File: config.mk
export PLATFORM = asap7
export DESIGN_NAME = urv_iram_loader
export DESIGN_NICKNAME = d
export VERILOG_FILES = /design/src/rtl/urv_iram_loader.sv
export SDC_FILE = /design/constraint.sdc
export NUM_CORES = 1
export LEC_CHECK = 0
export BUFFER_PORTS_ARGS = -buffer_cell BUFx2_ASAP7_75t_R
export CAP_MARGIN = 20
export CORE_MARGIN = 2.5
export CORE_UTILIZATION = 40
export CORNER = BC
export DETAILED_ROUTE_END_ITERATION = 7
export PLACE_DENSITY = 0.61
export SLEW_MARGIN = 20
export SYNTH_ARGS = -nofsm -noshare
export SYNTH_HDL_FRONTEND = slang
export SYNTH_SLANG_ARGS = --single-unit
File: constraint.sdc
# times in ps, capacitances in fF
create_clock -name clk_i -period 720 [get_ports clk_i]
set_input_delay 108 -clock clk_i [delete_from_list [all_inputs] [get_ports clk_i]]
set_output_delay 108 -clock clk_i [all_outputs]
set_load 10 [all_outputs]
File: src/rtl/urv_iram_loader.sv
// Byte-stream command loader for the uRV instruction/data RAM.
// It writes and reads 32-bit words over one RAM port and holds the core in reset while code is loaded.
module urv_iram_loader #(
  parameter int g_size     = 65536,
  parameter int g_timeout  = 1000000,
  parameter int g_hold_cpu = 1
) (
  input  logic        clk_i,
  input  logic        rst_n_i,
  input  logic [7:0]  rx_data_i,
  input  logic        rx_valid_i,
  output logic        rx_ready_o,
  output logic [7:0]  tx_data_o,
  output logic        tx_valid_o,
  input  logic        tx_ready_i,
  output logic        mem_en_o,
  output logic        mem_we_o,
  output logic [31:0] mem_addr_o,
  output logic [3:0]  mem_bwe_o,
  output logic [31:0] mem_data_o,
  input  logic [31:0] mem_q_i,
  output logic        cpu_rst_o,
  output logic        busy_o
);

  typedef enum logic [3:0] {
    S_IDLE, S_CMD, S_ADDR, S_CNT, S_WDATA, S_WRITE, S_RESP, S_RACC, S_RLAT, S_RSEND
  } state_t;

  localparam logic [31:0] ADDR_MASK = 32'(g_size - 1) & 32'hFFFF_FFFC;
  localparam logic [31:0] TMO_LAST  = 32'(g_timeout - 1);
  localparam bit          TMO_EN    = (g_timeout != 0);
  localparam logic [7:0]  C_WRITE   = 8'h57;
  localparam logic [7:0]  C_READ    = 8'h52;
  localparam logic [7:0]  C_HALT    = 8'h48;
  localparam logic [7:0]  C_GO      = 8'h47;
  localparam logic [7:0]  C_OK      = 8'h4B;
  localparam logic [7:0]  C_ERR     = 8'h45;

  state_t      r_state, w_state_next;
  logic        r_alive;
  logic        r_cpu_rst;
  logic [7:0]  r_cmd;
  logic [7:0]  r_resp;
  logic [7:0]  r_wcnt;
  logic [1:0]  r_bcnt;
  logic [31:0] r_addr;
  logic [31:0] r_wdata;
  logic [31:0] r_shift;
  logic [31:0] r_tmo;

  logic        w_rx_ready, w_rx_fire, w_tx_valid, w_tx_fire, w_tmo_hit, w_rx_state;
  logic [31:0] w_addr, w_addr_inc;

  assign w_addr     = r_addr & ADDR_MASK;
  assign w_addr_inc = (w_addr + 32'd4) & ADDR_MASK;
  assign w_rx_state = (r_state == S_ADDR) || (r_state == S_CNT) || (r_state == S_WDATA);
  assign w_rx_ready = r_alive && ((r_state == S_IDLE) || w_rx_state);
  assign w_rx_fire  = rx_valid_i && w_rx_ready;
  assign w_tx_valid = (r_state == S_RESP) || (r_state == S_RSEND);
  assign w_tx_fire  = w_tx_valid && tx_ready_i;
  assign w_tmo_hit  = TMO_EN && w_rx_state && !w_rx_fire && (r_tmo == TMO_LAST);

  assign rx_ready_o = w_rx_ready;
  assign tx_valid_o = w_tx_valid;
  assign tx_data_o  = (r_state == S_RSEND) ? r_shift[31:24] :
                      (r_state == S_RESP)  ? r_resp : 8'h00;
  assign mem_en_o   = (r_state == S_WRITE) || (r_state == S_RACC);
  assign mem_we_o   = (r_state == S_WRITE);
  assign mem_bwe_o  = (r_state == S_WRITE) ? 4'hF : 4'h0;
  assign mem_addr_o = w_addr;
  assign mem_data_o = (r_state == S_WRITE) ? r_wdata : 32'h0;
  assign cpu_rst_o  = r_cpu_rst;
  assign busy_o     = (r_state != S_IDLE);

  always_ff @(posedge clk_i or negedge rst_n_i) begin
    if (!rst_n_i) r_state <= S_IDLE;
    else          r_state <= w_state_next;
  end

  always_comb begin
    w_state_next = r_state;
    case (r_state)
      S_IDLE:  if (w_rx_fire) w_state_next = S_CMD;
      S_CMD:   w_state_next = (r_cmd == C_WRITE || r_cmd == C_READ) ? S_ADDR : S_RESP;
      S_ADDR: begin
        if (w_tmo_hit) w_state_next = S_IDLE;
        else if (w_rx_fire && r_bcnt == 2'd3) w_state_next = S_CNT;
      end
      S_CNT: begin
        if (w_tmo_hit) w_state_next = S_IDLE;
        else if (w_rx_fire) w_state_next = (r_cmd == C_WRITE) ? S_WDATA : S_RACC;
      end
      S_WDATA: begin
        if (w_tmo_hit) w_state_next = S_IDLE;
        else if (w_rx_fire && r_bcnt == 2'd3) w_state_next = S_WRITE;
      end
      S_WRITE: w_state_next = (r_wcnt == 8'd0) ? S_RESP : S_WDATA;
      S_RESP:  if (w_tx_fire) w_state_next = S_IDLE;
      S_RACC:  w_state_next = S_RLAT;
      S_RLAT:  w_state_next = S_RSEND;
      S_RSEND: begin
        if (w_tx_fire && r_bcnt == 2'd3) w_state_next = (r_wcnt == 8'd0) ? S_IDLE : S_RACC;
      end
      default: w_state_next = S_IDLE;
    endcase
  end

  always_ff @(posedge clk_i or negedge rst_n_i) begin
    if (!rst_n_i) begin
      r_alive   <= 1'b0;
      r_cpu_rst <= (g_hold_cpu != 0);
      r_cmd     <= 8'h00;
      r_resp    <= 8'h00;
      r_wcnt    <= 8'h00;
      r_bcnt    <= 2'd0;
      r_addr    <= 32'h0;
      r_wdata   <= 32'h0;
      r_shift   <= 32'h0;
      r_tmo     <= 32'h0;
    end else begin
      r_alive <= 1'b1;
      // Idle-gap timer; any accepted byte or leaving the receive states restarts it.
      if (w_rx_state && !w_rx_fire) r_tmo <= r_tmo + 32'd1;
      else                          r_tmo <= 32'h0;
      case (r_state)
        S_IDLE: begin
          if (w_rx_fire) begin
            r_cmd  <= rx_data_i;
            r_bcnt <= 2'd0;
            if (rx_data_i == C_WRITE || rx_data_i == C_READ) r_cpu_rst <= 1'b1;
          end
        end
        S_CMD: begin
          r_resp <= C_ERR;
          if (r_cmd == C_HALT) begin
            r_cpu_rst <= 1'b1;
            r_resp    <= C_OK;
          end else if (r_cmd == C_GO) begin
            r_cpu_rst <= 1'b0;
            r_resp    <= C_OK;
          end
        end
        S_ADDR: begin
          if (w_rx_fire) begin
            r_addr <= {r_addr[23:0], rx_data_i};
            r_bcnt <= r_bcnt + 2'd1;
          end
        end
        S_CNT: begin
          if (w_rx_fire) begin
            r_wcnt <= rx_data_i;
            r_bcnt <= 2'd0;
          end
        end
        S_WDATA: begin
          if (w_rx_fire) begin
            r_wdata <= {r_wdata[23:0], rx_data_i};
            r_bcnt  <= r_bcnt + 2'd1;
          end
        end
        S_WRITE: begin
          r_addr <= w_addr_inc;
          if (r_wcnt != 8'd0) r_wcnt <= r_wcnt - 8'd1;
          else                r_resp <= C_OK;
        end
        S_RLAT: r_shift <= mem_q_i;
        S_RSEND: begin
          if (w_tx_fire) begin
            r_shift <= {r_shift[23:0], 8'h00};
            r_bcnt  <= r_bcnt + 2'd1;
            if (r_bcnt == 2'd3) begin
              r_addr <= w_addr_inc;
              if (r_wcnt != 8'd0) r_wcnt <= r_wcnt - 8'd1;
            end
          end
        end
        default: ;
      endcase
    end
  end

endmodule
File: asap7_excerpts/config.mk
# Some lines of asap7/config.mk
# The design's config.mk overrides what is set with ?=.
export DONT_USE_CELLS          = *x1p*_ASAP7* *xp*_ASAP7*
export DONT_USE_CELLS          += SDF* ICG*
export MIN_ROUTING_LAYER       ?= M2
export MIN_CLK_ROUTING_LAYER   ?= M4
export MAX_ROUTING_LAYER       ?= M7
File: asap7_excerpts/tech.lef
# Some lines of asap7/lef/asap7_tech_1x_201209.lef
LAYER M1
  TYPE ROUTING ;
  DIRECTION VERTICAL ;
  PITCH 0.036 ;
  WIDTH 0.018 ;
END M1
LAYER M2
  TYPE ROUTING ;
  DIRECTION HORIZONTAL ;
  WIDTH 0.018 ;
  PITCH 0.045 0.036 ;
END M2
LAYER M3
  TYPE ROUTING ;
  DIRECTION VERTICAL ;
  PITCH 0.036 ;
  WIDTH 0.018 ;
END M3
LAYER M4
  TYPE ROUTING ;
  DIRECTION HORIZONTAL ;
  PITCH 0.048 ;
  WIDTH 0.024 ;
END M4
LAYER M5
  TYPE ROUTING ;
  DIRECTION VERTICAL ;
  PITCH 0.048 ;
  WIDTH 0.024 ;
END M5
LAYER M6
  TYPE ROUTING ;
  DIRECTION HORIZONTAL ;
  PITCH 0.064 ;
  WIDTH 0.032 ;
END M6
LAYER M7
  TYPE ROUTING ;
  DIRECTION VERTICAL ;
  PITCH 0.064 ;
  WIDTH 0.032 ;
  TYPE ROUTING ;
  DIRECTION VERTICAL ;
END M7
# Some lines of asap7/lef/asap7sc7p5t_28_R_1x_220121a.lef
SITE asap7sc7p5t
  CLASS CORE ;
  SIZE 0.054 BY 0.270 ;
END asap7sc7p5t
File: asap7_excerpts/setRC.tcl
# Some lines of asap7/setRC.tcl
# kohm/um and fF/um, for estimates until the routed wires are extracted.
set_layer_rc -layer M2 -resistance 4.62311E-02 -capacitance 1.84542E-01
set_layer_rc -layer M3 -resistance 3.63251E-02 -capacitance 1.53955E-01
set_layer_rc -layer M4 -resistance 2.03083E-02 -capacitance 1.89434E-01
set_layer_rc -layer M5 -resistance 1.93005E-02 -capacitance 1.71593E-01
set_layer_rc -layer M6 -resistance 1.18619E-02 -capacitance 1.76146E-01
set_layer_rc -layer M7 -resistance 1.25311E-02 -capacitance 1.47030E-01
set_wire_rc -signal -resistance 3.23151E-02 -capacitance 1.73323E-01
set_wire_rc -clock -resistance 5.13971E-02 -capacitance 1.44549E-01
File: asap7_excerpts/cells.lib
/* An excerpt, not the whole library; the values are those that the flow read. Cells: for some kinds
   of gate, the type with the most instances after synthesis (run 1). Some cells of the worst setup
   path after synthesis (run 1) are included. Some of that path's arcs have their delay table, with
   only the index points near the path's slews and loads. Units and nominal conditions, the same in
   each file, are given once. Other cells, attributes and tables are omitted. */
/* asap7/lib/NLDM/asap7sc7p5t_AO_RVT_FF_nldm_211120.lib.gz */
library (asap7sc7p5t_AO_RVT_FF_nldm_211120) {
  delay_model : table_lookup;
  capacitive_load_unit (1,ff);
  leakage_power_unit : "1pW";
  time_unit : "1ps";
  voltage_unit : "1V";
  nom_temperature : 0;
  nom_voltage : 0.77;
  operating_conditions (PVT_0P77V_0C) {
    process : 1;
    temperature : 0;
    voltage : 0.77;
  }
  cell (AOI21x1_ASAP7_75t_R) {
    area : 0.11664;
    leakage_power () {
      value : 80.7926;
    }
    pin (Y) {
      direction : output;
      function : "(!A1 * !B) + (!A2 * !B)";
      max_capacitance : 23.04;
    }
    pin (A1) {
      direction : input;
      capacitance : 1.23979;
      rise_capacitance : 1.22328;
      fall_capacitance : 1.23979;
    }
    pin (A2) {
      direction : input;
      capacitance : 1.08977;
      rise_capacitance : 1.08884;
      fall_capacitance : 1.08977;
    }
    pin (B) {
      direction : input;
      capacitance : 1.24162;
      rise_capacitance : 1.24162;
      fall_capacitance : 1.23913;
    }
  }
}
/* asap7/lib/NLDM/asap7sc7p5t_INVBUF_RVT_FF_nldm_220122.lib.gz */
library (asap7sc7p5t_INVBUF_RVT_FF_nldm_211120) {
  lu_table_template (delay_template_7x7_x1) {
    variable_1 : input_net_transition;
    variable_2 : total_output_net_capacitance;
  }
  cell (BUFx2_ASAP7_75t_R) {
    area : 0.0729;
    leakage_power () {
      value : 86.9786;
    }
    pin (Y) {
      direction : output;
      function : "A";
      max_capacitance : 92.16;
      timing () {
        related_pin : "A";
        timing_sense : positive_unate;
        timing_type : combinational;
        cell_rise (delay_template_7x7_x1) {
          index_1 ("10, 20");
          index_2 ("5.76, 11.52");
          values ( \
            "20.7855, 28.5441", \
            "23.4934, 31.2509" \
          );
        }
        cell_fall (delay_template_7x7_x1) {
          index_1 ("5, 10, 20, 40");
          index_2 ("5.76, 11.52");
          values ( \
            "19.421, 26.363", \
            "21.0313, 27.9712", \
            "24.1683, 31.066", \
            "29.1814, 36.1697" \
          );
        }
      }
    }
    pin (A) {
      direction : input;
      capacitance : 0.577042;
      rise_capacitance : 0.577042;
      fall_capacitance : 0.576706;
    }
  }
  cell (INVx2_ASAP7_75t_R) {
    area : 0.05832;
    pin (Y) {
      direction : output;
      function : "!A";
      max_capacitance : 92.16;
      timing () {
        related_pin : "A";
        timing_sense : negative_unate;
        timing_type : combinational;
        cell_fall (delay_template_7x7_x1) {
          index_1 ("20, 40, 80");
          index_2 ("2.88, 5.76");
          values ( \
            "9.84565, 14.151", \
            "12.6278, 18.3764", \
            "15.9492, 23.5895" \
          );
        }
      }
    }
    pin (A) {
      direction : input;
      capacitance : 1.32045;
      rise_capacitance : 1.31949;
      fall_capacitance : 1.32045;
    }
  }
}
/* asap7/lib/NLDM/asap7sc7p5t_SIMPLE_RVT_FF_nldm_211120.lib.gz */
library (asap7sc7p5t_SIMPLE_RVT_FF_nldm_250407) {
  lu_table_template (delay_template_7x7) {
    variable_1 : input_net_transition;
    variable_2 : total_output_net_capacitance;
  }
  cell (NAND2x1_ASAP7_75t_R) {
    area : 0.08748;
    cell_leakage_power : 73.0228;
    leakage_power () {
      value : 73.0228;
    }
    pin (Y) {
      direction : output;
      function : "(!A) + (!B)";
      max_capacitance : 46.08;
      timing () {
        related_pin : "B";
        timing_sense : negative_unate;
        timing_type : combinational;
        cell_rise (delay_template_7x7) {
          index_1 ("20, 40");
          index_2 ("2.88, 5.76, 11.52");
          values ( \
            "17.2648, 25.0184, 40.2995", \
            "22.7989, 31.8865, 47.2529" \
          );
        }
      }
    }
    pin (A) {
      direction : input;
      capacitance : 1.07898;
      rise_capacitance : 1.07898;
      fall_capacitance : 1.04531;
    }
    pin (B) {
      direction : input;
      capacitance : 1.08055;
      rise_capacitance : 1.07894;
      fall_capacitance : 1.08055;
    }
  }
  cell (NOR2x1_ASAP7_75t_R) {
    area : 0.08748;
    cell_leakage_power : 45.8729;
    leakage_power () {
      value : 45.8729;
    }
    pin (Y) {
      direction : output;
      function : "(!A * !B)";
      max_capacitance : 46.08;
    }
    pin (A) {
      direction : input;
      capacitance : 1.08944;
      rise_capacitance : 1.05275;
      fall_capacitance : 1.08944;
    }
    pin (B) {
      direction : input;
      capacitance : 1.10419;
      rise_capacitance : 1.10419;
      fall_capacitance : 1.10223;
    }
  }
  cell (OR4x1_ASAP7_75t_R) {
    area : 0.10206;
    pin (Y) {
      direction : output;
      function : "(A) + (B) + (C) + (D)";
      max_capacitance : 46.08;
      timing () {
        related_pin : "C";
        timing_sense : positive_unate;
        timing_type : combinational;
        cell_fall (delay_template_7x7) {
          index_1 ("10, 20");
          index_2 ("0.72, 1.44, 2.88");
          values ( \
            "25.9044, 28.7735, 33.4832", \
            "27.6714, 30.5369, 35.2469" \
          );
        }
      }
    }
    pin (A) {
      direction : input;
      capacitance : 0.65693;
      rise_capacitance : 0.65693;
      fall_capacitance : 0.65538;
    }
    pin (B) {
      direction : input;
      capacitance : 0.613645;
      rise_capacitance : 0.602144;
      fall_capacitance : 0.613645;
    }
    pin (C) {
      direction : input;
      capacitance : 0.612334;
      rise_capacitance : 0.599666;
      fall_capacitance : 0.612334;
    }
    pin (D) {
      direction : input;
      capacitance : 0.630443;
      rise_capacitance : 0.61667;
      fall_capacitance : 0.630443;
    }
  }
}
/* asap7/lib/NLDM/asap7sc7p5t_SEQ_RVT_FF_nldm_220123.lib */
library (asap7sc7p5t_SEQ_RVT_FF_nldm_220123) {
  lu_table_template (delay_template_7x7) {
    variable_1 : input_net_transition;
    variable_2 : total_output_net_capacitance;
  }
  cell (DFFASRHQNx1_ASAP7_75t_R) {
    area : 0.37908;
    leakage_power () {
      value : 190.671;
    }
    pin (QN) {
      direction : output;
      function : "IQN";
      max_capacitance : 46.08;
      timing () {
        related_pin : "CLK";
        timing_sense : non_unate;
        timing_type : rising_edge;
        cell_rise (delay_template_7x7) {
          index_1 ("5, 10");
          index_2 ("0.72, 1.44");
          values ( \
            "36.9439, 40.4758", \
            "38.459, 42.001" \
          );
        }
      }
    }
    pin (CLK) {
      direction : input;
      capacitance : 0.503152;
      rise_capacitance : 0.503152;
      fall_capacitance : 0.502958;
    }
    pin (D) {
      direction : input;
      capacitance : 0.623429;
      rise_capacitance : 0.623429;
      fall_capacitance : 0.620511;
    }
    pin (RESETN) {
      direction : input;
      capacitance : 0.802909;
      rise_capacitance : 0.802909;
      fall_capacitance : 0.800303;
    }
    pin (SETN) {
      direction : input;
      capacitance : 1.16446;
      rise_capacitance : 1.16211;
      fall_capacitance : 1.16446;
    }
    ff (IQN,IQNN) {
      clear : "!SETN";
      clocked_on : "CLK";
      next_state : "!D";
      preset : "!RESETN";
    }
  }
}
After elaboration in Yosys (flattened, before gate mapping). Cells that the tools add are included.

Bits in read-only memories: 0. Bits of input ports: 44. Output and inout port bits: 82. Bits in writable memories: 0. Memories: 0. Bits in latches: 0. Logic and storage cells: 126. Bits in registers: 144.

Muxes and demuxes: 43. Bitwise operators: 0. Order comparisons: 0. $add $sub $neg: 4. Divide/modulo/power cells: 0. Shift-type cells: 0. Reductions and logical operators: 36. Multipliers: 0. Eq/ne operators: 32.

Operators with widths (count): $mux 32 (3); $pmux 32 s2 (1); $mux 8 (7); $eq 8x7->1 const B (6); $mux 16 (3); $mux 4 (12); $pmux 16 s3 (1); $pmux 4 s10 (1); $add 32x1->32 const B (1); $eq 32x20->1 const B (1); $pmux 8 s3 (1); $add 16x3->16 const B (1); $eq 4x3->1 const B (4); $pmux 8 s2 (1); $reduce_and 4->1 (4); $ne 2x2->1 const B (6); $mux 2 (5); $ne 2x1->1 const B (5); $reduce_bool 3->1 (3); $eq 4x2->1 const B (2); $eq 4x4->1 const B (2); $logic_not 8->1 (1); $reduce_and 2->1 (4); $reduce_bool 8->1 (1); 18 further kinds (39).

Longest topological paths before layout. Gate-level depths: netlist (run 1).

Depth after elaboration: 11. Mapped depth: 10. Mapped depth without buffers: 6.

Worst setup path before layout (run 1). No wires, ideal clock.

Path type: reg2out. From: register r_state[2]. To: output port tx_valid_o. Data required time: 612.0 ps. Slack: 399.7 ps. Stages on the path, launching flop included: 8. Buffers on the path: 4. Arrival: 212.3 ps. Cells stage by stage: DFFASRHQNx1 BUFx2 INVx2 OR4x1 BUFx2 BUFx2 BUFx2 NAND2x1.

Word-level cells in the longest chain between the ends: 2. Elaborated cells between the ends (all ways): 3. Those cells by class: 2 x eq/ne; 1 x reduce/logical.

RTL lines: start, declared (line 40) `state_t r_state, w_state_next;`; start signal, assigned (line 78) `else r_state <= w_state_next;`; $eq 4x3->1 or $eq 4x4->1 (tied branches) (line 60) `assign w_tx_valid = (r_state == S_RESP) || (r_state == S_RSEND);`; $logic_or 1x1->1 (*) (line 60); end, declared (line 14) `output logic tx_valid_o,`.

Mark *: on every way between the ends. The rest lies on a longest branch, timed or not.

Final worst setup path (run 1).
From: register r_state[2]. To: output port tx_data_o[1].

Word-level cells in the longest chain between the ends: 3. Elaborated cells between the ends (all ways): 4. Those cells by class: 2 x eq/ne; 2 x mux.

RTL lines: $eq 4x3->1 (line 67) `(r_state == S_RESP) ? r_resp : 8'h00;`; $mux 8 (line 67); $mux 8 (*) (line 66) `assign tx_data_o = (r_state == S_RSEND) ? r_shift[31:24] :`; end, declared (line 13) `output logic [7:0] tx_data_o,`.

Marked as above.

Cells and area after synthesis (run 1), for the excerpt's cell types.
Instances and area: DFFASRHQNx1 (count 139, area of all instances 52.692 um2); BUFx2 (count 84, area of all instances 6.124 um2); AOI21x1 (count 61, area of all instances 7.115 um2); NAND2x1 (count 58, area of all instances 5.074 um2); NOR2x1 (count 53, area of all instances 4.636 um2); OR4x1 (count 10, area of all instances 1.021 um2); INVx2 (count 1, area of all instances 0.058 um2); types not in the excerpt (31) (count 383, area of all instances 37.456 um2); total (count 789, area of all instances 114.176 um2).

Cell delays on the worst setup path before layout (run 1). No wires, ideal clock.

Path type: reg2out. Clock arrival at the launching flip-flop: 0.0 ps.

Arcs: DFFASRHQNx1 (pins CLK -> QN, edge in and out rise -> rise, input transition 0.0 ps, fanout 1, load 0.58 fF, cell delay 34.7 ps); BUFx2 (pins A -> Y, edge in and out rise -> rise, input transition 12.5 ps, fanout 8, load 6.53 fF, cell delay 22.5 ps); INVx2 (pins A -> Y, edge in and out rise -> fall, input transition 22.3 ps, fanout 7, load 4.41 fF, cell delay 12.5 ps); OR4x1 (pins C -> Y, edge in and out fall -> fall, input transition 15.6 ps, fanout 1, load 0.58 fF, cell delay 26.3 ps); BUFx2 (pins A -> Y, edge in and out fall -> fall, input transition 9.5 ps, fanout 8, load 6.69 fF, cell delay 22.0 ps); BUFx2 (pins A -> Y, edge in and out fall -> fall, input transition 19.5 ps, fanout 10, load 6.74 fF, cell delay 25.2 ps); BUFx2 (pins A -> Y, edge in and out fall -> fall, input transition 19.8 ps, fanout 10, load 10.48 fF, cell delay 29.8 ps); NAND2x1 (pins B -> Y, edge in and out fall -> rise, input transition 28.8 ps, fanout 1, load 10.00 fF, cell delay 39.3 ps).

Arrival: 212.3 ps. Data required time: 612.0 ps. Slack: 399.7 ps.

==> run summary, run 1 <==
TIMING
--------------------------------------------------------------------------------
Clock tree skew after final layout                                       5.12 ps
Period minus WS final                                                     460 ps
Crit share post-route                                                      0.639
Slew of the pin with the lowest slew margin                               220 ps
Setup violations, final                                                        0
Achievable clock frequency                                              2170 MHz
Unrepaired setup endpoints after global routing                            false
Remaining max-slew budget at the tightest pin                              0.313
Post-route setup TNS                                                        0 ps
Hold Violations, Final                                                         0
Slew Viols, Final                                                              0

PLACEMENT
--------------------------------------------------------------------------------
HPWL after detailed placement                                            1.77 mm
GPL Wtd Cong                                                               0.533
Count of input and output buffers                                            107
DP Area                                                                126 sq um

FINISH
--------------------------------------------------------------------------------
Ant diodes                                                                     0
Fraction of final layout cells with drive strength greater than 1          0.272
Synthesis-to-finish area growth                                            16.5%
Finished Cell Area                                                     133 sq um
Nets                                                                        1031

DRT
--------------------------------------------------------------------------------
Drt pass-1 iters                                                               4
Violation count after the first detailed-routing iteration                   188
Average wire per standard cell                                           2.19 um
Via total after detailed routing                                            7825
Remaining antenna violation count after routing                                0
Per-cell via count in the routed design                                     6.97
Final wirelength                                                         2.46 mm
Remaining design rule violation count                                          0

CLOCKING
--------------------------------------------------------------------------------
Clock slew at reported path FFs                                            13 ps
Clock insertion delay at the later pin of the skew report                  64 ps
H-tree levels                                                                  4
Number of sinks driven by the clock tree                                     139
Number of post-CTS setup repair buffers                                        0
Total CTS buffers                                                             17
Clk buf depth                                                                  2
Clock Tree Root                                                     BUFx4_ASAP7_75t_R
Hold buffer count at CTS                                                       0
Clock tree from TritonCTS                                                  built
Number of gates resized after CTS                                              0

YOSYS
--------------------------------------------------------------------------------
Most area-hungry cell type in the Yosys netlist                     DFFASRHQNx1_ASAP7_75t_R
Synth Warn #                                                                   1
Proportion of netlist area held by the largest area contributor            0.461
Commonest cells post-synth                                          139 x DFFASRHQNx1_ASAP7_75t_R, 84 x BUFx2_ASAP7_75t_R, 61 x AOI21x1_ASAP7_75t_R, 58 x NAND2x1_ASAP7_75t_R, 53 x NOR2x1_ASAP7_75t_R
Average cell area after synthesis                                    0.145 sq um
Count of unique library cells instantiated by Yosys                           38
Dominant cell by count in the synthesized netlist                   DFFASRHQNx1_ASAP7_75t_R
Biggest area contributors in the synthesized netlist                DFFASRHQNx1_ASAP7_75t_R 46%, AOI21x1_ASAP7_75t_R 6.2%, BUFx2_ASAP7_75t_R 5.4%, NAND2x1_ASAP7_75t_R 4.4%, NOR2x1_ASAP7_75t_R 4.1%
Most used DFF post-synth                                            DFFASRHQNx1_ASAP7_75t_R
Ys async rst share                                                          1.00
Netlist area before placement                                          114 sq um
Synthesized instance count                                                   789
Share of the yosys chip area belonging to registers                        0.461
Total of flip-flops plus latches after synthesis                             139

DIE
--------------------------------------------------------------------------------
Width of the die                                                         21.9 um
Row Count                                                                     61
Die footprint                                                          479 sq um
Top Ports                                                                    126
Die Span Y                                                               21.9 um
Effective utilization at floorplan                                         0.411
Area of the core                                                       277 sq um

HOLD PATH
--------------------------------------------------------------------------------
Hold path start                                                      r_shift[21]
Worst-case hold path end point                                       r_shift[21]
Class of the most critical hold timing path                              reg2reg
Hold path depth                                                                1

FLOW RUN
--------------------------------------------------------------------------------
Max capacitance violation total                                                0

GRT
--------------------------------------------------------------------------------
Largest net degree at the start of global routing                            111
Gr ovfl total                                                                  0
Global-route total usage across every layer                               0.0608
Global-route wire length before repair                                   3.80 mm
Vias in the first global route                                              6892

SETUP PATH
--------------------------------------------------------------------------------
R2r setup slk                                                             394 ps
Cell family with most CP delay                                      buffers and inverters
CP Class                                                                 reg2out
Required time of the critical path                                        612 ps
Origin of the critical flop-to-flop path                              r_state[2]
Terminus of the critical flop-to-flop path                             r_wcnt[5]
Crit path launch type                                                   register
Worst stage delay on the critical path                                     80 ps
CP Max Fanout                                                                 57
Cell with the largest stage delay on the worst path                 DFFASRHQNx1_ASAP7_75t_R
Cells along the critical path                                       INVx2 > OR4x2 > BUFx3 > OAI22x1 > BUFx2
Cell depth of the worst flop-to-flop path                                      6
Buffering stage count on the worst path with inverters included                3
Type of element capturing the critical path                           output pin
Worst endpoint data arrival time                                          352 ps

OUTCOME
--------------------------------------------------------------------------------
Status                                                              finished clean

POWER AND IR DROP
--------------------------------------------------------------------------------
Maximum resistive drop on vdd                                            2.82 mV
Leakage power of the design                                              63.6 nW
Post-route total power                                                   1.53 mW
Power density over the cells                                        11500 nW/um^2

registers in the layout, indices dropped and copies added (netlist names):
name / count
r_cmd: 8
r_resp: 3
r_tmo: 32
r_wdata: 32
r_wcnt: 8
r_bcnt: 2
r_addr: 16
r_shift: 32
cpu_rst_o: 1
r_state: 4
r_alive: 1
layout by cell type (no fill, tap or decap), drive strengths merged, types with 15 or more instances in the layout:
| master | count |
|---|---|
| AND2 | 34 |
| AND3 | 50 |
| AND4 | 16 |
| AO21 | 47 |
| AO22 | 20 |
| AOI21 | 61 |
| BUF | 128 |
| DFFASRHQN | 139 |
| INV | 55 |
| NAND2 | 58 |
| NOR2 | 53 |
| OA21 | 27 |
| OA211 | 29 |
| OAI21 | 22 |
| OR2 | 15 |
| OR3 | 20 |
| TIEHI | 140 |
| TIELO | 18 |
worst register-to-register path, stage delays in order (launching register included):
cell	delay, ps
DFFASRHQNx1_ASAP7_75t_R	80
INVx2_ASAP7_75t_R	24
OR4x2_ASAP7_75t_R	54
NAND2x1_ASAP7_75t_R	82
AND4x1_ASAP7_75t_R	38
AO32x1_ASAP7_75t_R	20
AO21x1_ASAP7_75t_R	14
how the worst max path moves through the flow:
stage / start / end / slack [ps] / cells after the start
CTS: r_state[2] / tx_data_o[2] / 264 / 5
floorplan: r_state[2] / tx_valid_o / 400 / 7
global placement: r_state[2] / tx_data_o[2] / 339 / 5
global route: r_state[1] / tx_data_o[2] / 251 / 5
detailed placement: r_state[2] / tx_data_o[1] / 335 / 5
finish: r_state[2] / tx_data_o[1] / 260 / 5
report_power, final:
group / switching [mW] / leakage [nW] / internal [mW]
sequential: 0.112 / 16.1 / 0.397
clock: 0.148 / 4.62 / 0.150
combinational: 0.456 / 42.8 / 0.264
layout make-up:
class / count / area (sq um)
Clock buffer: 17 / 3.37
Clock inverter: 15 / 3.37
Fill cell: 1429 / 144
Inverter: 48 / 2.11
Multi-Input combinational cell: 512 / 52.8
Sequential cell: 139 / 52.7
Tap cell: 122 / 3.56
Tie cell: 158 / 6.91
Timing Repair Buffer: 111 / 8.22
per-stage QoR:
step                      worst slack [ps]  utilization  instances  hold slack [ps]
final                                  260        0.479       1122             38.4
after global routing                   251        0.479       1122             39.4
after CTS                              264        0.479       1122             38.9
after detailed placement               335        0.455       1090             38.8
after global placement                 339        0.455       1090             38.4
after floorplan                        400            -        945             37.2
cells by family after synthesis:
kind of cell | Yosys count | share of synthesized area
xor+xnor | 5 | 0.00702
flops | 139 | 0.461
other cells | 2 | 0.000766
buf+inv | 136 | 0.0757
simple gates | 274 | 0.220
compound gates | 233 | 0.235
layer usage:
| layer | wire, um | vias up | track usage |
|---|---|---|---|
| M6 | 0 | 0 | 0 |
| M2 | 988 | 4376 | 0.140 |
| M7 | 0 | - | 0 |
| M4 | 262 | 90 | 0.0302 |
| M5 | 83 | 0 | 0.0171 |
| M1 | - | 2965 | - |
| M3 | 1120 | 394 | 0.112 |
Note: power is estimated with default switching activity, not from simulation.
==> run 2, diff against run 1 <==
Clock period 720 ps to 450 ps, I/O delays scaled along.
==> run 2 against run 1 <==
Sequential cell count unchanged. Via count increased by 1.2%. First-iteration DRC count decreased by 11%. Clock skew increased by 1.7 ps. Sequential share of layout area unchanged. Design area unchanged. Sequential power increased by 58%. Power increased by 60%. Largest power group unchanged.
==> run summary, run 2 (synthesis results as in run 1) <==
DRT
--------------------------------------------------------------------------------
Average wire per standard cell                                           2.20 um   +0.27%
Violation count after the first detailed-routing iteration                   167   -11%
Per-cell via count in the routed design                                     7.02   +0.60%
Remaining antenna violation count after routing                                0   unchanged
Final wirelength                                                         2.48 mm   +0.89%
Drt pass-1 iters                                                               4   unchanged
Via total after detailed routing                                            7921   +1.2%
Remaining design rule violation count                                          0   unchanged

GRT
--------------------------------------------------------------------------------
Gr ovfl total                                                                  0   unchanged
Largest net degree at the start of global routing                             54   -51%
Global-route total usage across every layer                               0.0618   +0.000949
Global-route wire length before repair                                   3.88 mm   +2.2%
Vias in the first global route                                              7048   +2.3%

CLOCKING
--------------------------------------------------------------------------------
Number of gates resized after CTS                                              0   unchanged
Number of post-CTS setup repair buffers                                        0   unchanged
Clock insertion delay at the later pin of the skew report                  65 ps   about the same
Clock slew at reported path FFs                                            15 ps   +2 ps
Clock Tree Root                                                     BUFx4_ASAP7_75t_R
Total CTS buffers                                                             17   unchanged
Hold buffer count at CTS                                                       0   unchanged
H-tree levels                                                                  4   unchanged
Clk buf depth                                                                  2   unchanged
Number of sinks driven by the clock tree                                     139   unchanged
Clock tree from TritonCTS                                                  built

TIMING
--------------------------------------------------------------------------------
Crit share post-route                                                      0.875
Period minus WS final                                                     394 ps
Final worst hold slack                                                   10.0 ps   -28.3 ps
Slew Viols, Final                                                              0   unchanged
Slew of the pin with the lowest slew margin                               162 ps   -58.3 ps
Unrepaired setup endpoints after global routing                            false
Achievable clock frequency                                              2540 MHz
Hold Violations, Final                                                         0   unchanged
Remaining max-slew budget at the tightest pin                              0.495   +0.182
Post-route setup TNS                                                        0 ps   unchanged
Clock tree skew after final layout                                       6.86 ps   +1.74 ps
Setup violations, final                                                        0   unchanged

SETUP PATH
--------------------------------------------------------------------------------
Required time of the critical path                                        383 ps   -229 ps
CP Max Fanout                                                                 23   -60%
Buffering stage count on the worst path with inverters included                3   unchanged
Cells along the critical path                                       INVx2 > OR4x2 > BUFx3 > OAI22x1 > BUFx2
Cell family with most CP delay                                      buffers and inverters
Crit path launch type                                                   register
Cell with the largest stage delay on the worst path                 DFFASRHQNx1_ASAP7_75t_R
CP Class                                                                 reg2out
Worst endpoint data arrival time                                          326 ps   -26 ps
Worst stage delay on the critical path                                     80 ps   about the same
Type of element capturing the critical path                           output pin

PLACEMENT
--------------------------------------------------------------------------------
Count of input and output buffers                                            107   unchanged
GPL Wtd Cong                                                               0.538   +0.96%
HPWL after detailed placement                                            1.82 mm   +2.7%
DP Area                                                                127 sq um   +0.39%

FINISH
--------------------------------------------------------------------------------
Final core utilization                                                     0.479   unchanged
Commonest non-fill, non-tap cell in the layout                      TIEHIx1_ASAP7_75t_R
FF/Latch Area                                                         52.7 sq um   unchanged
Nets                                                                        1038   +0.68%
Synthesis-to-finish area growth                                            16.5%   unchanged
Multi-input gate area in the final layout                             52.8 sq um   unchanged
Ant diodes                                                                     0   unchanged
Top flop regs                                                       r_shift (32), r_tmo (32), r_wdata (32)
Number of fill cells                                                        1515   +6.0%
Commonest cells after routing, fill and taps aside                  140 x TIEHIx1_ASAP7_75t_R, 139 x DFFASRHQNx1_ASAP7_75t_R, 107 x BUFx2_ASAP7_75t_R
Fraction of final layout cells with drive strength greater than 1          0.277   +0.00506
Finished Cell Area                                                     133 sq um   unchanged

DIE
--------------------------------------------------------------------------------
Die Span Y                                                               21.9 um   unchanged
Width of the die                                                         21.9 um   unchanged
Area of the core                                                       277 sq um   unchanged
Die footprint                                                          479 sq um   unchanged
Top Ports                                                                    126   unchanged
Row Count                                                                     61   unchanged
Effective utilization at floorplan                                         0.411   unchanged

HOLD PATH
--------------------------------------------------------------------------------
Class of the most critical hold timing path                             in2async

POWER AND IR DROP
--------------------------------------------------------------------------------
Clock network fraction of design power                                     0.193   -0.002
Leakage power of the design                                              64.9 nW   +2.1%
Portion of total power attributed to combinational logic                   0.478   +0.007
Fraction of power spent switching nets                                     0.462   -0.00663
Maximum resistive drop on vdd                                            4.47 mV   +58%
Power density over the cells                                        18400 nW/um^2   +60%
Post-route total power                                                   2.44 mW   +60%
Internal Dissipation                                                     1.31 mW   +62%
Sequential power share                                                     0.329   -0.004
Net switching power                                                      1.13 mW   +58%

FLOW RUN
--------------------------------------------------------------------------------
Max capacitance violation total                                                0   unchanged

OUTCOME
--------------------------------------------------------------------------------
Status                                                              finished clean

## run 2: cell types whose count changed in the layout (fill, tap and decap cells not counted), sizes merged
cell	before	now
BUF	128	138
CKINVDC	8	4
INV	55	56
## run 2: power groups by stage
| stage | registers [mW] | clock network, mW | logic (mW) |
|---|---|---|---|
| finish | 0.805 | 0.471 | 1.17 |
| global route | 0.817 | 0.492 | 1.22 |
| CTS | 0.806 | 0.477 | 1.17 |
| detailed placement | 0.815 | 0 | 1.17 |
| global placement | 0.814 | 0 | 1.17 |
| floorplan | 0.771 | 0 | 1.06 |
## run 2: path summary, 6_finish.rpt
check	startpoint	to	slack (ps)	cells after the start
max in group asynchronous	rst_n_i	r_wcnt[0]	350	2
setup reg to reg	r_state[2]	r_addr[8]	128	7
min in group clk_i	mem_q_i[2]	r_shift[2]	11	2
hold reg to reg	r_shift[10]	r_shift[10]	38	1
setup / recovery	r_state[2]	tx_data_o[2]	56	5
hold / removal	rst_n_i	r_wdata[26]	10	1
## run 2: routing by layer
layer | share of wire | wire length, um | track usage
M4 | 0.099 | 245 | 0.0290
M2 | 0.41 | 1030 | 0.147
M3 | 0.46 | 1150 | 0.114
M6 | 0 | 0 | 0
M5 | 0.025 | 63 | 0.0134
M7 | 0 | 0 | 0
## run 2: stage by stage
step                setup WS, ps  instances
finish                      56.2       1129
global route                46.9       1129
CTS                         58.4       1127
detailed placement           126       1095
global placement             129       1095
floorplan                    170        945
## run 2: final cells by class
class,instances,area share
tie cells,158,0.0520
repair buffers,118,0.0684
multi-input cells,512,0.397
clock buffers,20,0.0285
well taps,122,0.0267
flip-flops and latches,139,0.396
clock inverters,12,0.0156
inverters,48,0.0159
==> run 3, diff against run 2 <==
--- a/constraint.sdc
+++ b/constraint.sdc
@@ -3,3 +3,3 @@
 set_input_delay 67.5 -clock clk_i [delete_from_list [all_inputs] [get_ports clk_i]]
 set_output_delay 67.5 -clock clk_i [all_outputs]
-set_load 10 [all_outputs]
+set_load 1 [all_outputs]
==> run 3 against run 2 <==
Clock-buffer cell count is 1 lower. Worst hold slack worse by 0.80 ps. Die area did not move. First-iteration DRC count is 20% higher. Maximum frequency is 0.45% higher. Sequential share of layout area increased by 0.12 points. Via count down 0.62%. Core utilization fell by 0.14 points. Register-to-register slack got worse by 8 ps. Sequential cell count did not move. Largest power group unchanged.
==> run summary, run 3 (synthesis results as in run 1) <==
OUTCOME
--------------------------------------------------------------------------------
Status                                                              finished clean

DIE
--------------------------------------------------------------------------------
Row Count                                                                     61   unchanged
Width of the die                                                         21.9 um   unchanged
Top Ports                                                                    126   unchanged
Die footprint                                                          479 sq um   unchanged
Area of the core                                                       277 sq um   unchanged
Effective utilization at floorplan                                         0.411   unchanged
Die Span Y                                                               21.9 um   unchanged

FLOW RUN
--------------------------------------------------------------------------------
Max capacitance violation total                                                0   unchanged

TIMING
--------------------------------------------------------------------------------
Least setup slack across all paths after layout                          57.9 ps   +1.78 ps
Period minus WS final                                                     392 ps   -1.78 ps
Slew Viols, Final                                                              0   unchanged
Post-route setup TNS                                                        0 ps   unchanged
Crit share post-route                                                      0.871   -0.00396
Setup violations, final                                                        0   unchanged
Remaining max-slew budget at the tightest pin                              0.528   +0.0330
Slew of the pin with the lowest slew margin                               151 ps   -10.6 ps
Clock tree skew after final layout                                       5.14 ps   -1.73 ps
Hold Violations, Final                                                         0   unchanged
Achievable clock frequency                                              2550 MHz   +0.45%
Unrepaired setup endpoints after global routing                            false

DRT
--------------------------------------------------------------------------------
Drt pass-1 iters                                                               4   unchanged
Average wire per standard cell                                           2.20 um   +0.22%
Final wirelength                                                         2.48 mm   about the same
Highest metal layer with signal wires                                         M5
Remaining antenna violation count after routing                                0   unchanged
M4 wire length                                                            288 um   +18%
M3 wire len                                                              1.12 mm   -1.9%
DRT M2 WL                                                                 997 um   -2.7%
Via total after detailed routing                                            7872   -0.62%
Remaining design rule violation count                                          0   unchanged
Per-cell via count in the routed design                                     6.98   -0.44%
Violation count after the first detailed-routing iteration                   201   +20%

POWER AND IR DROP
--------------------------------------------------------------------------------
Leakage power of the design                                              65.0 nW   about the same
Power density over the cells                                        16200 nW/um^2   -12%
Post-route total power                                                   2.14 mW   -12%
Maximum resistive drop on vdd                                            4.57 mV   +2.4%

SETUP PATH
--------------------------------------------------------------------------------
CP Class                                                                 reg2out
Worst endpoint data arrival time                                          325 ps   -2 ps
Cells along the critical path                                       INVx2 > OR4x2 > BUFx6f > OAI22x1 > BUFx2
Worst stage delay on the critical path                                     80 ps   about the same
Cell with the largest stage delay on the worst path                 DFFASRHQNx1_ASAP7_75t_R
Required time of the critical path                                        383 ps   about the same
CP Max Fanout                                                                 58   +150%
Crit path launch type                                                   register
Type of element capturing the critical path                           output pin

FINISH
--------------------------------------------------------------------------------
Ant diodes                                                                     0   unchanged
Multi-input gate area in the final layout                             52.8 sq um   unchanged
Top flop regs                                                       r_shift (32), r_tmo (32), r_wdata (32)
Post-Layout Cell Count                                                      1127   -0.18%
Number of fill cells                                                        1490   -1.7%
Synthesis-to-finish area growth                                            16.1%
FF/Latch Area                                                         52.7 sq um   unchanged
Fraction of final layout cells with drive strength greater than 1          0.276   -0.00144
Commonest cells after routing, fill and taps aside                  140 x TIEHIx1_ASAP7_75t_R, 139 x DFFASRHQNx1_ASAP7_75t_R, 106 x BUFx2_ASAP7_75t_R
Final core utilization                                                     0.478   -0.00142
Nets                                                                        1036   -0.19%
Commonest non-fill, non-tap cell in the layout                      TIEHIx1_ASAP7_75t_R

GRT
--------------------------------------------------------------------------------
Global-route total usage across every layer                               0.0614   -0.000344
Gr ovfl total                                                                  0   unchanged
Largest net degree at the start of global routing                             72   +33%
Vias in the first global route                                              6975   -1.0%
Global-route wire length before repair                                   3.83 mm   -1.4%

PLACEMENT
--------------------------------------------------------------------------------
Cells after DPL                                                             1092   -0.27%
Count of input and output buffers                                            107   unchanged
Worst slack at placement                                                  132 ps   +5.79 ps
HPWL after detailed placement                                            1.80 mm   -1.1%
GPL Wtd Cong                                                               0.533   -1.0%

CLOCKING
--------------------------------------------------------------------------------
Clock insertion delay at the later pin of the skew report                  64 ps   about the same
Clock slew at reported path FFs                                            14 ps   about the same
Total CTS buffers                                                             17   unchanged
Clock Tree Root                                                     BUFx4_ASAP7_75t_R
Clk buf depth                                                                  2   unchanged
Number of sinks driven by the clock tree                                     139   unchanged
Number of gates resized after CTS                                              0   unchanged
Hold buffer count at CTS                                                       0   unchanged
H-tree levels                                                                  4   unchanged
Clock tree from TritonCTS                                                  built
Number of post-CTS setup repair buffers                                        0   unchanged

HOLD PATH
--------------------------------------------------------------------------------
Class of the most critical hold timing path                             in2async

[run 3: cell count changes in the layout (fill, tap and decap cells not counted)]
| cell | previous run | this run |
|---|---|---|
| BUFx16f_ASAP7_75t_R | 0 | 1 |
| INVx5_ASAP7_75t_R | 3 | 7 |
| INVx4_ASAP7_75t_R | 4 | 3 |
| BUFx2_ASAP7_75t_R | 107 | 106 |
| BUFx3_ASAP7_75t_R | 8 | 5 |
| CKINVDCx6p67_ASAP7_75t_R | 2 | 0 |
[run 3: worst paths after layout]
kind / startpoint / endpoint / slack [ps] / cells past startpoint
min in group clk_i: mem_q_i[7] / r_shift[7] / 13 / 2
max in group asynchronous: rst_n_i / r_shift[22] / 333 / 3
setup reg to reg: r_state[2] / r_wcnt[5] / 121 / 6
hold reg to reg: r_shift[20] / r_shift[20] / 39 / 1
setup / recovery: r_state[2] / tx_data_o[3] / 58 / 5
hold / removal: rst_n_i / r_wdata[26] / 9 / 1
[run 3: cell type report]
cell class              count  area share
repair buffers            116      0.0690
tie cells                 158      0.0521
multi-input cells         512       0.398
well taps                 122      0.0268
clock inverters            13      0.0128
flip-flops and latches    139       0.397
clock buffers              19      0.0280
inverters                  48      0.0159
[run 3: power by group]
part | internal (mW) | leakage, nW | switching, mW | total, mW
sequential | 0.636 | 16.1 | 0.179 | 0.815
combinational | 0.423 | 44.4 | 0.439 | 0.861
clock | 0.250 | 4.51 | 0.218 | 0.468
total | 1.31 | 65.0 | 0.835 | 2.14
[run 3: stage by stage]
step	hold slack (ps)	cell area, sq um
after global placement	38.4	126
after floorplan	37.2	121
after CTS	12.5	132
after detailed placement	38.8	126
final	9.24	133
after global routing	4.49	133
[run 3: layer usage]
metal | track usage | vias up
M1 | - | 2975
M2 | 0.145 | 4386
M3 | 0.111 | 436
M4 | 0.0315 | 75
M5 | 0.0149 | 0
M6 | 0 | 0
M7 | 0 | -
[run 3: worst max-delay path, delay by kind of cell (launching register included)]
kind / cells / cell delay [ps]
compound gates: 1 / 22
simple gates: 1 / 54
buf+inv: 3 / 73
flops: 1 / 80
